The PDK used here is ASAP7 with modified .lib files: the timing, capacitance and power values were changed, while the .lef, .gds and wire RC files are unchanged. All results below are for the modified .lib, and differ from what the original PDK gives.

<file path="src/rtl/rom_download_sequencer.sv">
// rom_download_sequencer
// Streams a ROM image from a byte-wide valid/ready source into the DLROM
// write ports (ROMAD/ROMDT/ROMEN).  Each accepted byte produces one
// single-cycle ROMEN pulse, followed by GAP_CYCLES idle cycles.  The download
// ends after the byte at LAST_ADRS is written.  Bytes offered after
// completion are dropped and flagged on DL_ERR.
//
// Optional feature: define ROMDL_CHKSUM_EN to add the CHKSUM output, a
// modulo-256 sum of every byte written with ROMEN.
module rom_download_sequencer #(
  parameter logic [17:0] LAST_ADRS  = 18'h208FF,
  parameter int unsigned GAP_CYCLES = 1
) (
  input  logic        ROMCL,
  input  logic        RESET_N,
  input  logic        DL_START,
  input  logic        DL_VALID,
  input  logic [7:0]  DL_DATA,
  output logic        DL_READY,
  output logic [17:0] ROMAD,
  output logic [7:0]  ROMDT,
  output logic        ROMEN,
  output logic        DL_BUSY,
  output logic        DL_DONE,
  output logic        DL_ERR
`ifdef ROMDL_CHKSUM_EN
  ,
  output logic [7:0]  CHKSUM
`endif
);

  typedef enum logic [2:0] {
    IDLE   = 3'd0,
    ACCEPT = 3'd1,
    WRITE  = 3'd2,
    GAP    = 3'd3,
    DONE   = 3'd4
  } state_t;

  // Value loaded into the gap down-counter; it expires when it reaches zero,
  // so a load of GAP_CYCLES-1 yields exactly GAP_CYCLES idle cycles.
  localparam logic [3:0] GAP_LOAD = (GAP_CYCLES > 0) ? 4'(GAP_CYCLES - 1) : 4'd0;
  localparam bit         HAS_GAP  = (GAP_CYCLES > 0);

  state_t      state_reg;
  logic [17:0] addr_cnt_reg;
  logic [3:0]  gap_cnt_reg;

  // Download sequencer: state, address counter and all registered outputs.
  always_ff @(posedge ROMCL or negedge RESET_N) begin
    if (!RESET_N) begin
      state_reg    <= IDLE;
      addr_cnt_reg <= '0;
      gap_cnt_reg  <= '0;
      ROMAD        <= '0;
      ROMDT        <= '0;
      ROMEN        <= 1'b0;
      DL_READY     <= 1'b0;
      DL_BUSY      <= 1'b0;
      DL_DONE      <= 1'b0;
      DL_ERR       <= 1'b0;
`ifdef ROMDL_CHKSUM_EN
      CHKSUM       <= '0;
`endif
    end else begin
      // ROMEN is a one-cycle strobe; a pulse in flight always ends here,
      // even when a restart arrives on the same edge.
      ROMEN <= 1'b0;
      if (DL_START) begin
        // Restart wins over everything, including a coincident handshake
        // whose byte is therefore discarded.
        state_reg    <= ACCEPT;
        addr_cnt_reg <= '0;
        gap_cnt_reg  <= '0;
        DL_READY     <= 1'b1;
        DL_BUSY      <= 1'b1;
        DL_DONE      <= 1'b0;
        DL_ERR       <= 1'b0;
`ifdef ROMDL_CHKSUM_EN
        CHKSUM       <= '0;
`endif
      end else begin
        case (state_reg)
          IDLE: begin
            state_reg <= IDLE;
          end
          ACCEPT: begin
            if (DL_VALID) begin
              ROMAD     <= addr_cnt_reg;
              ROMDT     <= DL_DATA;
              ROMEN     <= 1'b1;
              DL_READY  <= 1'b0;
              state_reg <= WRITE;
`ifdef ROMDL_CHKSUM_EN
              CHKSUM    <= CHKSUM + DL_DATA;
`endif
            end
          end
          WRITE: begin
            // Saturate at the last address so the counter never wraps.
            if (addr_cnt_reg != LAST_ADRS) begin
              addr_cnt_reg <= addr_cnt_reg + 18'd1;
            end
            if (ROMAD == LAST_ADRS) begin
              state_reg <= DONE;
              DL_DONE   <= 1'b1;
              DL_BUSY   <= 1'b0;
            end else if (HAS_GAP) begin
              state_reg   <= GAP;
              gap_cnt_reg <= GAP_LOAD;
            end else begin
              state_reg <= ACCEPT;
              DL_READY  <= 1'b1;
            end
          end
          GAP: begin
            if (gap_cnt_reg == 4'd0) begin
              state_reg <= ACCEPT;
              DL_READY  <= 1'b1;
            end else begin
              gap_cnt_reg <= gap_cnt_reg - 4'd1;
            end
          end
          DONE: begin
            if (DL_VALID) begin
              DL_ERR <= 1'b1;
            end
          end
          default: begin
            state_reg <= IDLE;
            DL_READY  <= 1'b0;
            DL_BUSY   <= 1'b0;
          end
        endcase
      end
    end
  end

endmodule
</file>
<file path="config.mk">
export PLATFORM = asap7
export DESIGN_NAME = rom_download_sequencer
export DESIGN_NICKNAME = d
export VERILOG_FILES = /design/src/rtl/rom_download_sequencer.sv
export SDC_FILE = /design/constraint.sdc
export NUM_CORES = 1
export LEC_CHECK = 0
export BUFFER_PORTS_ARGS = -buffer_cell BUFx2_ASAP7_75t_R
export CORE_MARGIN = 1
export CORE_UTILIZATION = 30
export CORNER = WC
export DETAILED_ROUTE_END_ITERATION = 10
export SETUP_SLACK_MARGIN = 10.0
export SLEW_MARGIN = 15
export SYNTH_ARGS = -nofsm -noshare
export SYNTH_HDL_FRONTEND = slang
export SYNTH_SLANG_ARGS = --single-unit
export WC_NLDM_LIB_FILES = /design/modified/asap7sc7p5t_AO_RVT_SS_nldm_211120.lib /design/modified/asap7sc7p5t_INVBUF_RVT_SS_nldm_220122.lib /design/modified/asap7sc7p5t_OA_RVT_SS_nldm_211120.lib /design/modified/asap7sc7p5t_SIMPLE_RVT_SS_nldm_211120.lib /design/modified/asap7sc7p5t_SEQ_RVT_SS_nldm_220123.lib
</file>
<file path="constraint.sdc">
# times in ps, capacitances in fF
create_clock -name ROMCL -period 820 [get_ports ROMCL]
set_clock_uncertainty 5 [all_clocks]
set_input_delay 205 -clock ROMCL [delete_from_list [all_inputs] [get_ports ROMCL]]
set_output_delay 205 -clock ROMCL [all_outputs]
set_load 2 [all_outputs]
</file>
<file path="asap7_excerpts/config.mk">
# Excerpt of asap7/config.mk
# The design's config.mk overrides what is set with ?=.
export DONT_USE_CELLS          = *x1p*_ASAP7* *xp*_ASAP7*
export DONT_USE_CELLS          += SDF* ICG*
export PLACE_DENSITY ?= 0.60
export MIN_ROUTING_LAYER       ?= M2
export MIN_CLK_ROUTING_LAYER   ?= M4
export MAX_ROUTING_LAYER       ?= M7
</file>
<file path="asap7_excerpts/tech.lef">
# Excerpt of asap7/lef/asap7_tech_1x_201209.lef
LAYER M1
  TYPE ROUTING ;
  DIRECTION VERTICAL ;
  PITCH 0.036 ;
  WIDTH 0.018 ;
END M1
LAYER M2
  TYPE ROUTING ;
  DIRECTION HORIZONTAL ;
  WIDTH 0.018 ;
  PITCH 0.045 0.036 ;
END M2
LAYER M3
  TYPE ROUTING ;
  DIRECTION VERTICAL ;
  PITCH 0.036 ;
  WIDTH 0.018 ;
END M3
LAYER M4
  TYPE ROUTING ;
  DIRECTION HORIZONTAL ;
  PITCH 0.048 ;
  WIDTH 0.024 ;
END M4
LAYER M5
  TYPE ROUTING ;
  DIRECTION VERTICAL ;
  PITCH 0.048 ;
  WIDTH 0.024 ;
END M5
LAYER M6
  TYPE ROUTING ;
  DIRECTION HORIZONTAL ;
  PITCH 0.064 ;
  WIDTH 0.032 ;
END M6
LAYER M7
  TYPE ROUTING ;
  DIRECTION VERTICAL ;
  PITCH 0.064 ;
  WIDTH 0.032 ;
  TYPE ROUTING ;
  DIRECTION VERTICAL ;
END M7
# Excerpt of asap7/lef/asap7sc7p5t_28_R_1x_220121a.lef
SITE asap7sc7p5t
  CLASS CORE ;
  SIZE 0.054 BY 0.270 ;
END asap7sc7p5t
</file>
<file path="asap7_excerpts/setRC.tcl">
# Excerpt of asap7/setRC.tcl
# kohm/um and fF/um, for estimates until the routed wires are extracted.
set_layer_rc -layer M2 -resistance 4.62311E-02 -capacitance 1.84542E-01
set_layer_rc -layer M3 -resistance 3.63251E-02 -capacitance 1.53955E-01
set_layer_rc -layer M4 -resistance 2.03083E-02 -capacitance 1.89434E-01
set_layer_rc -layer M5 -resistance 1.93005E-02 -capacitance 1.71593E-01
set_layer_rc -layer M6 -resistance 1.18619E-02 -capacitance 1.76146E-01
set_layer_rc -layer M7 -resistance 1.25311E-02 -capacitance 1.47030E-01
set_wire_rc -signal -resistance 3.23151E-02 -capacitance 1.73323E-01
set_wire_rc -clock -resistance 5.13971E-02 -capacitance 1.44549E-01
</file>
<file path="asap7_excerpts/modified/cells.lib">
/* Modified .lib (not the original ASAP7 values) */
/* Excerpt of the modified library that the flow read. It holds, for a selection of cell families,
   the type with the most instances after synthesis. It also covers part of the worst setup path
   after synthesis. Delay tables are given for some arcs of that path, cut to the rows and columns
   near its slews and loads. Of an arc's conditions, only those that set its delay on the path are
   kept. Further tables are examples, with their first few index points only. Units and nominal
   conditions, the same in each file, are given once. Everything else is left out. */
/* /design/modified/asap7sc7p5t_AO_RVT_SS_nldm_211120.lib (modified) */
library (asap7sc7p5t_AO_RVT_SS_nldm_211120) {
  delay_model : table_lookup;
  capacitive_load_unit (1,ff);
  leakage_power_unit : "1pW";
  time_unit : "1ps";
  voltage_unit : "1V";
  nom_voltage : 0.63;
  lu_table_template (delay_template_7x7_x1) {
    variable_1 : input_net_transition;
    variable_2 : total_output_net_capacitance;
  }
  cell (AO21x1_ASAP7_75t_R) {
    area : 0.08748;
    leakage_power () {
      value : 2776.29;
    }
    pin (Y) {
      direction : output;
      function : "(A1 * A2) + (B)";
      timing () {
        related_pin : "A1";
        timing_sense : positive_unate;
        timing_type : combinational;
        cell_rise (delay_template_7x7_x1) {
          index_1 ("5, 10");
          index_2 ("0.72, 1.44, 2.88");
          values ( \
            "27.7194, 33.6178, 44.4852", \
            "29.1378, 35.0398, 45.9056" \
          );
        }
      }
    }
    pin (A1) {
      direction : input;
      capacitance : 0.555666;
    }
    pin (A2) {
      direction : input;
      capacitance : 0.570512;
    }
    pin (B) {
      direction : input;
      capacitance : 0.571472;
    }
  }
}
/* /design/modified/asap7sc7p5t_INVBUF_RVT_SS_nldm_220122.lib (modified) */
library (asap7sc7p5t_INVBUF_RVT_SS_nldm_211120) {
  lu_table_template (delay_template_7x7_x1) {
    variable_1 : input_net_transition;
    variable_2 : total_output_net_capacitance;
  }
  power_lut_template (power_template_7x7_x1) {
    variable_1 : input_transition_time;
    variable_2 : total_output_net_capacitance;
  }
  cell (BUFx2_ASAP7_75t_R) {
    area : 0.0729;
    leakage_power () {
      value : 1848.18;
    }
    pin (Y) {
      direction : output;
      function : "A";
      timing () {
        related_pin : "A";
        timing_sense : positive_unate;
        timing_type : combinational;
        cell_rise (delay_template_7x7_x1) {
          index_1 ("10, 20");
          index_2 ("1.44, 2.88, 5.76");
          values ( \
            "24.4629, 29.4118, 38.3037", \
            "27.8042, 32.7085, 41.7011" \
          );
        }
        cell_fall (delay_template_7x7_x1) {
          index_1 ("5, 10, 20, 40");
          index_2 ("2.88, 5.76");
          values ( \
            "30.0737, 37.4203", \
            "31.5962, 38.9532", \
            "34.9745, 42.3217", \
            "41.5203, 48.8383" \
          );
        }
      }
      internal_power () {
        related_pin : "A";
        rise_power (power_template_7x7_x1) {
          index_1 ("5, 10, 20");
          index_2 ("1.44, 2.88, 5.76");
          values ( \
            "0.149258, 0.156056, 0.161377", \
            "0.147195, 0.153765, 0.159142", \
            "0.142655, 0.148223, 0.153899" \
          );
        }
      }
    }
    pin (A) {
      direction : input;
      capacitance : 0.511565;
    }
  }
  cell (BUFx3_ASAP7_75t_R) {
    area : 0.08748;
    pin (Y) {
      direction : output;
      function : "A";
      timing () {
        related_pin : "A";
        timing_sense : positive_unate;
        timing_type : combinational;
        cell_fall (delay_template_7x7_x1) {
          index_1 ("20, 40");
          index_2 ("2.88, 5.76, 11.52");
          values ( \
            "31.133, 36.3913, 45.6919", \
            "37.5751, 42.8532, 52.15" \
          );
        }
      }
    }
    pin (A) {
      direction : input;
      capacitance : 0.593584;
    }
  }
  cell (INVx1_ASAP7_75t_R) {
    area : 0.04374;
    leakage_power () {
      value : 1506.25;
    }
    pin (Y) {
      direction : output;
      function : "!A";
      timing () {
        related_pin : "A";
        timing_sense : negative_unate;
        timing_type : combinational;
        cell_fall (delay_template_7x7_x1) {
          index_1 ("20, 40");
          index_2 ("0.72, 1.44");
          values ( \
            "12.1224, 15.7095", \
            "16.3462, 21.4155" \
          );
        }
      }
    }
    pin (A) {
      direction : input;
      capacitance : 0.613492;
    }
  }
}
/* /design/modified/asap7sc7p5t_OA_RVT_SS_nldm_211120.lib (modified) */
library (asap7sc7p5t_OA_RVT_SS_nldm_211120) {
  lu_table_template (delay_template_7x7_x1) {
    variable_1 : input_net_transition;
    variable_2 : total_output_net_capacitance;
  }
  cell (OA21x2_ASAP7_75t_R) {
    area : 0.10206;
    leakage_power () {
      value : 3469;
    }
    pin (Y) {
      direction : output;
      function : "(A1 * B) + (A2 * B)";
      timing () {
        related_pin : "B";
        timing_sense : positive_unate;
        timing_type : combinational;
        when : "(A1 * !A2)";
        cell_rise (delay_template_7x7_x1) {
          index_1 ("20, 40");
          index_2 ("1.44, 2.88");
          values ( \
            "28.8952, 33.6461", \
            "32.9537, 37.7019" \
          );
        }
      }
    }
    pin (A1) {
      direction : input;
      capacitance : 0.374494;
    }
    pin (A2) {
      direction : input;
      capacitance : 0.396335;
    }
    pin (B) {
      direction : input;
      capacitance : 0.388074;
    }
  }
}
/* /design/modified/asap7sc7p5t_SIMPLE_RVT_SS_nldm_211120.lib (modified) */
library (asap7sc7p5t_SIMPLE_RVT_SS_nldm_211120) {
  lu_table_template (delay_template_7x7_x1) {
    variable_1 : input_net_transition;
    variable_2 : total_output_net_capacitance;
  }
  power_lut_template (power_template_7x7_x1) {
    variable_1 : input_transition_time;
    variable_2 : total_output_net_capacitance;
  }
  cell (AND2x2_ASAP7_75t_R) {
    area : 0.08748;
    leakage_power () {
      value : 2348.8;
    }
    pin (Y) {
      direction : output;
      function : "(A * B)";
      timing () {
        related_pin : "A";
        timing_sense : positive_unate;
        timing_type : combinational;
        cell_rise (delay_template_7x7_x1) {
          index_1 ("5, 10");
          index_2 ("1.44, 2.88, 5.76");
          values ( \
            "24.9318, 29.9309, 38.7358", \
            "26.1882, 31.1848, 39.9959" \
          );
        }
      }
    }
    pin (A) {
      direction : input;
      capacitance : 0.362472;
    }
    pin (B) {
      direction : input;
      capacitance : 0.397214;
    }
  }
  cell (NAND2x1_ASAP7_75t_R) {
    area : 0.08748;
    leakage_power () {
      value : 1325.87;
    }
    pin (Y) {
      direction : output;
      function : "(!A) + (!B)";
      timing () {
        related_pin : "B";
        timing_sense : negative_unate;
        timing_type : combinational;
        cell_rise (delay_template_7x7_x1) {
          index_1 ("5, 10, 20, 40, 80");
          index_2 ("0.72, 1.44, 2.88, 5.76, 11.52");
          values ( \
            "10.642, 14.8526, 22.9532, 38.8896, 70.5907", \
            "12.0065, 16.2654, 24.3921, 40.3721, 72.0923", \
            "15.0913, 19.1949, 27.4055, 43.4794, 75.1949", \
            "19.8707, 25.2734, 33.7313, 49.7323, 81.3631", \
            "26.4649, 33.8085, 45.2579, 62.5945, 94.2035" \
          );
        }
      }
      internal_power () {
        related_pin : "B";
        rise_power (power_template_7x7_x1) {
          index_1 ("5, 10");
          index_2 ("0.72, 1.44, 2.88");
          values ( \
            "0.120771, 0.124548, 0.127296", \
            "0.11581, 0.12054, 0.123816" \
          );
        }
      }
    }
    pin (A) {
      direction : input;
      capacitance : 0.73067;
    }
    pin (B) {
      direction : input;
      capacitance : 0.730311;
    }
  }
  cell (NOR2x1_ASAP7_75t_R) {
    area : 0.08748;
    leakage_power () {
      value : 1907.07;
    }
    pin (Y) {
      direction : output;
      function : "(!A * !B)";
      timing () {
        related_pin : "A";
        timing_sense : negative_unate;
        timing_type : combinational;
        cell_rise (delay_template_7x7_x1) {
          index_1 ("5, 10");
          index_2 ("0.72, 1.44");
          values ( \
            "16.0364, 21.384", \
            "17.9133, 23.3006" \
          );
        }
      }
    }
    pin (A) {
      direction : input;
      capacitance : 0.968411;
    }
    pin (B) {
      direction : input;
      capacitance : 0.984324;
    }
  }
  cell (OR2x2_ASAP7_75t_R) {
    area : 0.08748;
    pin (Y) {
      direction : output;
      function : "(A) + (B)";
      timing () {
        related_pin : "B";
        timing_sense : positive_unate;
        timing_type : combinational;
        cell_rise (delay_template_7x7_x1) {
          index_1 ("40, 80");
          index_2 ("1.44, 2.88");
          values ( \
            "32.9204, 37.5478", \
            "42.0815, 46.9065" \
          );
        }
      }
    }
    pin (A) {
      direction : input;
      capacitance : 0.383158;
    }
    pin (B) {
      direction : input;
      capacitance : 0.394325;
    }
  }
  cell (OR3x1_ASAP7_75t_R) {
    area : 0.08748;
    leakage_power () {
      value : 1490.16;
    }
    pin (Y) {
      direction : output;
      function : "(A) + (B) + (C)";
    }
    pin (A) {
      direction : input;
      capacitance : 0.444835;
    }
    pin (B) {
      direction : input;
      capacitance : 0.413831;
    }
    pin (C) {
      direction : input;
      capacitance : 0.414253;
    }
  }
  cell (TIEHIx1_ASAP7_75t_R) {
    area : 0.04374;
    leakage_power () {
      value : 1.68149;
    }
    pin (H) {
      direction : output;
      function : "1";
    }
  }
  cell (XOR2x2_ASAP7_75t_R) {
    area : 0.16038;
    leakage_power () {
      value : 5496.86;
    }
    pin (Y) {
      direction : output;
      function : "(A * !B) + (!A * B)";
      timing () {
        related_pin : "A";
        timing_sense : positive_unate;
        timing_type : combinational;
        when : "!B";
        cell_rise (delay_template_7x7_x1) {
          index_1 ("5, 10, 20");
          index_2 ("1.44, 2.88, 5.76");
          values ( \
            "27.2131, 32.2431, 40.9096", \
            "28.4131, 33.4323, 42.0927", \
            "30.4802, 35.4992, 44.1456" \
          );
        }
      }
    }
    pin (A) {
      direction : input;
      capacitance : 0.669331;
    }
    pin (B) {
      direction : input;
      capacitance : 0.711913;
    }
  }
}
/* /design/modified/asap7sc7p5t_SEQ_RVT_SS_nldm_220123.lib (modified) */
library (asap7sc7p5t_SEQ_RVT_SS_nldm_220123) {
  lu_table_template (delay_template_7x7) {
    variable_1 : input_net_transition;
    variable_2 : total_output_net_capacitance;
  }
  power_lut_template (passive_power_template_7x1) {
    variable_1 : input_transition_time;
  }
  cell (DFFASRHQNx1_ASAP7_75t_R) {
    area : 0.37908;
    leakage_power () {
      value : 7368.08;
    }
    pin (QN) {
      direction : output;
      function : "IQN";
      timing () {
        related_pin : "CLK";
        timing_sense : non_unate;
        timing_type : rising_edge;
        cell_rise (delay_template_7x7) {
          index_1 ("5, 10");
          index_2 ("0.72, 1.44");
          values ( \
            "74.657, 82.7065", \
            "76.4806, 84.5446" \
          );
        }
      }
    }
    pin (CLK) {
      direction : input;
      capacitance : 0.47304;
      internal_power () {
        when : "(!D * !RESETN * !SETN * !QN)";
        rise_power (passive_power_template_7x1) {
          index_1 ("5, 10");
          values ( \
            "0.316279, 0.313937" \
          );
        }
      }
    }
    pin (D) {
      direction : input;
      capacitance : 0.575314;
    }
    pin (RESETN) {
      direction : input;
      capacitance : 0.767387;
    }
    pin (SETN) {
      direction : input;
      capacitance : 1.11879;
    }
    ff (IQN,IQNN) {
      clear : "!SETN";
      clocked_on : "CLK";
      next_state : "!D";
      preset : "!RESETN";
    }
  }
}
</file>
(results with the modified .lib)
## Use of the excerpt's cells after synthesis

Cells by type:

| cell | number | area (µm²) |
|---|---|---|
| DFFASRHQNx1 | 56 | 21.228 |
| INVx1 | 49 | 2.143 |
| BUFx2 | 35 | 2.552 |
| NAND2x1 | 25 | 2.187 |
| OR3x1 | 23 | 2.012 |
| OA21x2 | 20 | 2.041 |
| AND2x2 | 17 | 1.487 |
| AO21x1 | 17 | 1.487 |
| OR2x2 | 8 | 0.700 |
| NOR2x1 | 6 | 0.525 |
| BUFx3 | 3 | 0.262 |
| XOR2x2 | 2 | 0.321 |
| TIEHIx1 | 1 | 0.044 |
| types not in the excerpt (20) | 67 | 7.990 |
| all cells | 329 | 44.979 |

## Cell delays on the worst setup path before layout

No wires, ideal clock.

| launch | value |
|---|---|
| path kind | input to register |
| arrival at the input port | 205.0 ps |

Arc by arc:

| cell | arc | edges | input transition (ps) | load capacitance (fF) | cell delay (ps) |
|---|---|---|---|---|---|
| NAND2x1 | B -> Y | fall -> rise | 0.0 | 3.59 | 25.4 |
| OR2x2 | B -> Y | rise -> rise | 53.4 | 0.51 | 33.0 |
| BUFx2 | A -> Y | rise -> rise | 10.7 | 5.18 | 36.7 |
| INVx1 | A -> Y | rise -> fall | 39.3 | 1.02 | 18.3 |
| BUFx2 | A -> Y | fall -> fall | 18.6 | 4.36 | 38.3 |
| BUFx3 | A -> Y | fall -> fall | 26.9 | 7.30 | 41.1 |
| NAND2x1 | B -> Y | fall -> rise | 29.2 | 0.39 | 15.1 |
| OA21x2 | B -> Y | rise -> rise | 27.2 | 0.51 | 27.3 |
| BUFx2 | A -> Y | rise -> rise | 10.9 | 0.58 | 21.8 |

| end of the path | value |
|---|---|
| data arrival time | 462.1 ps |
| data required time | 782.2 ps |
| path slack | 320.1 ps |

(results with the modified .lib)
==> impl.org <==
** Logic synthesis
- Most area-consuming cells after synthesis :: DFFASRHQNx1 (47%), BUFx2 (5.7%), NAND2x1 (4.9%), INVx1 (4.8%), OA21x2 (4.5%)
- Number of warnings printed during yosys synthesis :: 1
- Post-synthesis instance area :: 44.98 um^2
- The largest total area in the synthesized netlist belongs to DFFASRHQNx1.
- Most frequent cell after synthesis :: DFFASRHQNx1
- Of the total synthesized cell area, the portion taken by full adders, half adders and majority gates is 0.
- In the synthesized netlist the dominant register cell turns out to be DFFASRHQNx1.
- Share of synthesized cell area in and, or, nand and nor gates :: 0.2373
- Synthesized instance count :: 329
- The compound-gate portion of the synthesized area came to 0.1627.
- Unique cell type count in the Yosys netlist :: 33
- Commonest cells in the synthesized netlist :: DFFASRHQNx1 (56), INVx1 (49), BUFx2 (35)
- Proportion of synthesized chip area in sequential cells :: 0.4720
- Area fraction of the dominant cell type after synthesis :: 0.4720
- By area, the combinational part of the netlist is dominated by simple AND/OR/NAND/NOR gates.
- Of the total synthesized cell area, the portion taken by XOR and XNOR cells is 0.007131.
- Number of register bits inferred by synthesis :: 56
- The average instance in the mapped netlist occupies 0.1367 um^2.
- For this run, asynchronously set or reset flops after synthesis account for 1.000.

** Power and ir drop
- In this run the static leakage power is 686.1 nW.
- Overall power consumption after layout is estimated at 0.2588 mW.
- Internal power comes to 0.1804 mW.
- Flop pwr share :: 0.490
- Power density of the placed cells :: 5065 mW/mm^2
- Max rail drop VDD :: 1.421 mV
- Of the total power, the clock network draws 0.119.
- In this run the power spent charging and discharging nets is 0.07764 mW.
- Of the total power, combinational logic draws 0.391.
- Switching power as a share of total power :: 0.3000

** Cells and area
- Register Area :: 21.23 um^2
- The layout has 740 filler cells.
- Syn-to-layout area delta :: 13.58%
- Ant. Diodes :: 0
- Final layout net count :: 408
- Of the cells placed in the final design, the portion with a size suffix greater than 1 is 0.2803.
- Summing all multi-input logic gate instances after layout gives 18.31 um^2.

** Die
- For this configuration, the core starts out at a cell density of 0.3033.
- Width of the die :: 14.24 um
- Placeable core region :: 148.3 um^2
- The floorplan step defined a die boundary enclosing 202.9 um^2.
- Height of the die :: 14.24 um
- Boundary pin count :: 43
- In this run the core area contains 45 standard-cell rows.

** STA
- The worst pin sits at a relative slew slack of 0.4654.
- Count of endpoints failing setup in the final report :: 0
- The number of endpoints with negative hold slack in the final report came to 0.
- Dividing the final minimum period by the clock period gives 0.6688.
- Setup total negative slack on the finished layout was measured at 0 ps.
- Unrepaired setup endpoints after global routing :: false
- Pins Over Slew Limit :: 0
- At the pin with the least slew margin, the transition time is 171.1 ps.
- Final period demand of the worst path :: 548.4 ps
- Derived from the worst setup path, the maximum achievable clock frequency is 1823 MHz.

** Detailed routing
- For this run, the detailed router's first-pass iteration total came to 2.
- Once detail routing completed, the nets flagged for antenna violations numbered 0.
- Dividing the detail-routed wire length by the instance count gives 1.712 um.
- The first routing iteration left 34 violations.
- The detailed router placed 3,002 vias in this run.
- Dividing the detail-routed via count by the number of cells gives 6.177.
- Routed wire length :: 832 um
- DRC viols :: 0

** Hold path
- Hold WC Path Type :: flip-flop to flip-flop

** Clock network
- Maximum buffer depth of the clock tree :: 2
- The tree is rooted in a BUFx4.
- # resized after CTS :: 0
- TritonCTS Buffers :: 5
- Number of levels the H-tree was split into :: 2
- Clock input transition at the sequential cells of the worst setup and hold paths :: 42 ps
- TritonCTS built the clock tree.
- Number of setup buffers added after CTS :: 0
- The clock net in this run drives a total of 56 sinks.
- Clock latency on the worst-skew pair, taken at its later pin, is 80 ps.
- Post-CTS Hold Fix Bufs :: 0

** Worst setup path
- In this run the worst path has a maximum fanout of 34.
- Critical setup path kind :: primary input to flip-flop
- STA classifies the critical path endpoint as a flip-flop.
- Data arrival time at the worst-slack endpoint :: 597 ps
- Reg-to-reg slack, setup :: 300 ps
- Critical Path RT :: 869 ps
- Crit start category :: primary input

** Run
- Max-cap violations in this run came to 0.

** Place
- Input and output buffers added on the ports amount to 42.
- Final Wtd Congestion :: 0.5533
- The wire-length estimate of the detail-placed layout is 629.3 um.

** Global routing
- The first global-routing pass estimated 1350 um of wire.
- Global routing usage summed across all routing layers :: 0.05240
- Vias in the first global route :: 2,785
- Entering global routing, the biggest net connects 37 pins.
- Total overflow reported by the global router :: 0

** Outcome
- Run status :: completed
-- cell type report --
cell class,count,area share
Sequential cell,56,0.4155
Inverter,49,0.04195
Clock buffer,5,0.009989
Clock inverter,2,0.002854
Timing Repair Buffer,46,0.07192
Tie cell,56,0.04795
Tap cell,90,0.05137
Multi-Input combinational cell,182,0.3584
-- layer usage --
| layer | part of all wire | vias up | wire (um) | track usage |
|---|---|---|---|---|
| M1 | - | 1137 | - | - |
| M2 | 0.40 | 1695 | 330 | 0.1203 |
| M3 | 0.48 | 144 | 396 | 0.1016 |
| M4 | 0.087 | 26 | 72 | 0.01518 |
| M5 | 0.040 | 0 | 33 | 0.01998 |
| M6 | 0 | 0 | 0 | 0 |
| M7 | 0 | - | 0 | 0 |
-- cell usage in the layout, fill, tap and decap left out, drive strengths merged, types with 2 or more instances in the layout --
cell / netlist / layout
DFFASRHQN: 56 / 56
TIEHI: 1 / 56
INV: 49 / 51
BUF: 41 / 51
NAND2: 25 / 25
OR3: 23 / 23
OA21: 20 / 20
AND2: 17 / 17
AO21: 17 / 17
AND3: 12 / 12
OAI21: 11 / 11
OR4: 10 / 10
OR2: 9 / 9
NOR2: 6 / 6
AND4: 5 / 5
OA211: 4 / 4
AOI21: 4 / 4
OR5: 4 / 4
NOR3: 2 / 2
XOR2: 2 / 2
AO31: 2 / 2
AND5: 2 / 2
AOI22: 2 / 2
-- cells by family after synthesis --
logic type	after synthesis
AOI/OAI and AO/OA	65
other	1
buffers and inverters	90
DFF	56
and+or+nand+nor	115
xor gates and xnor gates	2
-- path summary, 6_finish.rpt --
kind / depth (start not counted) / from / endpoint
max in group asynchronous: 3 / RESET_N / ROMAD[12]$_DFFE_PN0P_
min: 1 / DL_DONE$_DFFE_PN0P_ / DL_DONE$_DFFE_PN0P_
max reg2reg: 7 / state_reg[2]$_DFFE_PN0P_ / ROMDT[7]$_DFFE_PN0P_
min reg2reg: 1 / DL_DONE$_DFFE_PN0P_ / DL_DONE$_DFFE_PN0P_
min in group asynchronous: 1 / RESET_N / ROMAD[9]$_DFFE_PN0P_
max: 7 / DL_START / ROMDT[7]$_DFFE_PN0P_
-- per-stage QoR --
stage | instance area [um^2] | utilization | instances | hold slack [ps] | setup WS [ps]
after global routing | 51.09 | 0.3445 | 486 | 75.32 | 258.9
after CTS | 50.62 | 0.3414 | 484 | 73.01 | 276.6
after global placement | 49.97 | 0.3370 | 477 | 73.65 | 194.1
after floorplan | 47.39 | - | 384 | 67.80 | 320.1
after detailed placement | 49.97 | 0.3370 | 477 | 73.77 | 185.0
final | 51.09 | 0.3445 | 486 | 71.45 | 271.6
-- power groups by stage --
stage | combinational [mW] | sequential, mW | clock, mW
6_report | 0.101 | 0.127 | 0.0308
5_1_grt | 0.107 | 0.128 | 0.0337
4_1_cts | 0.102 | 0.127 | 0.0318
3_5_place_dp | 0.101 | 0.129 | 0
3_3_place_gp | 0.101 | 0.129 | 0
2_1_floorplan | 0.0893 | 0.127 | 0
-- critical path, stage by stage --
cell and delay (ps):
BUFx2 49, OR3x1 76, OR2x2 57, INVx1 31, BUFx2 88, AND2x2 50, AO21x1 27
(Power assumes the default switching activity.)
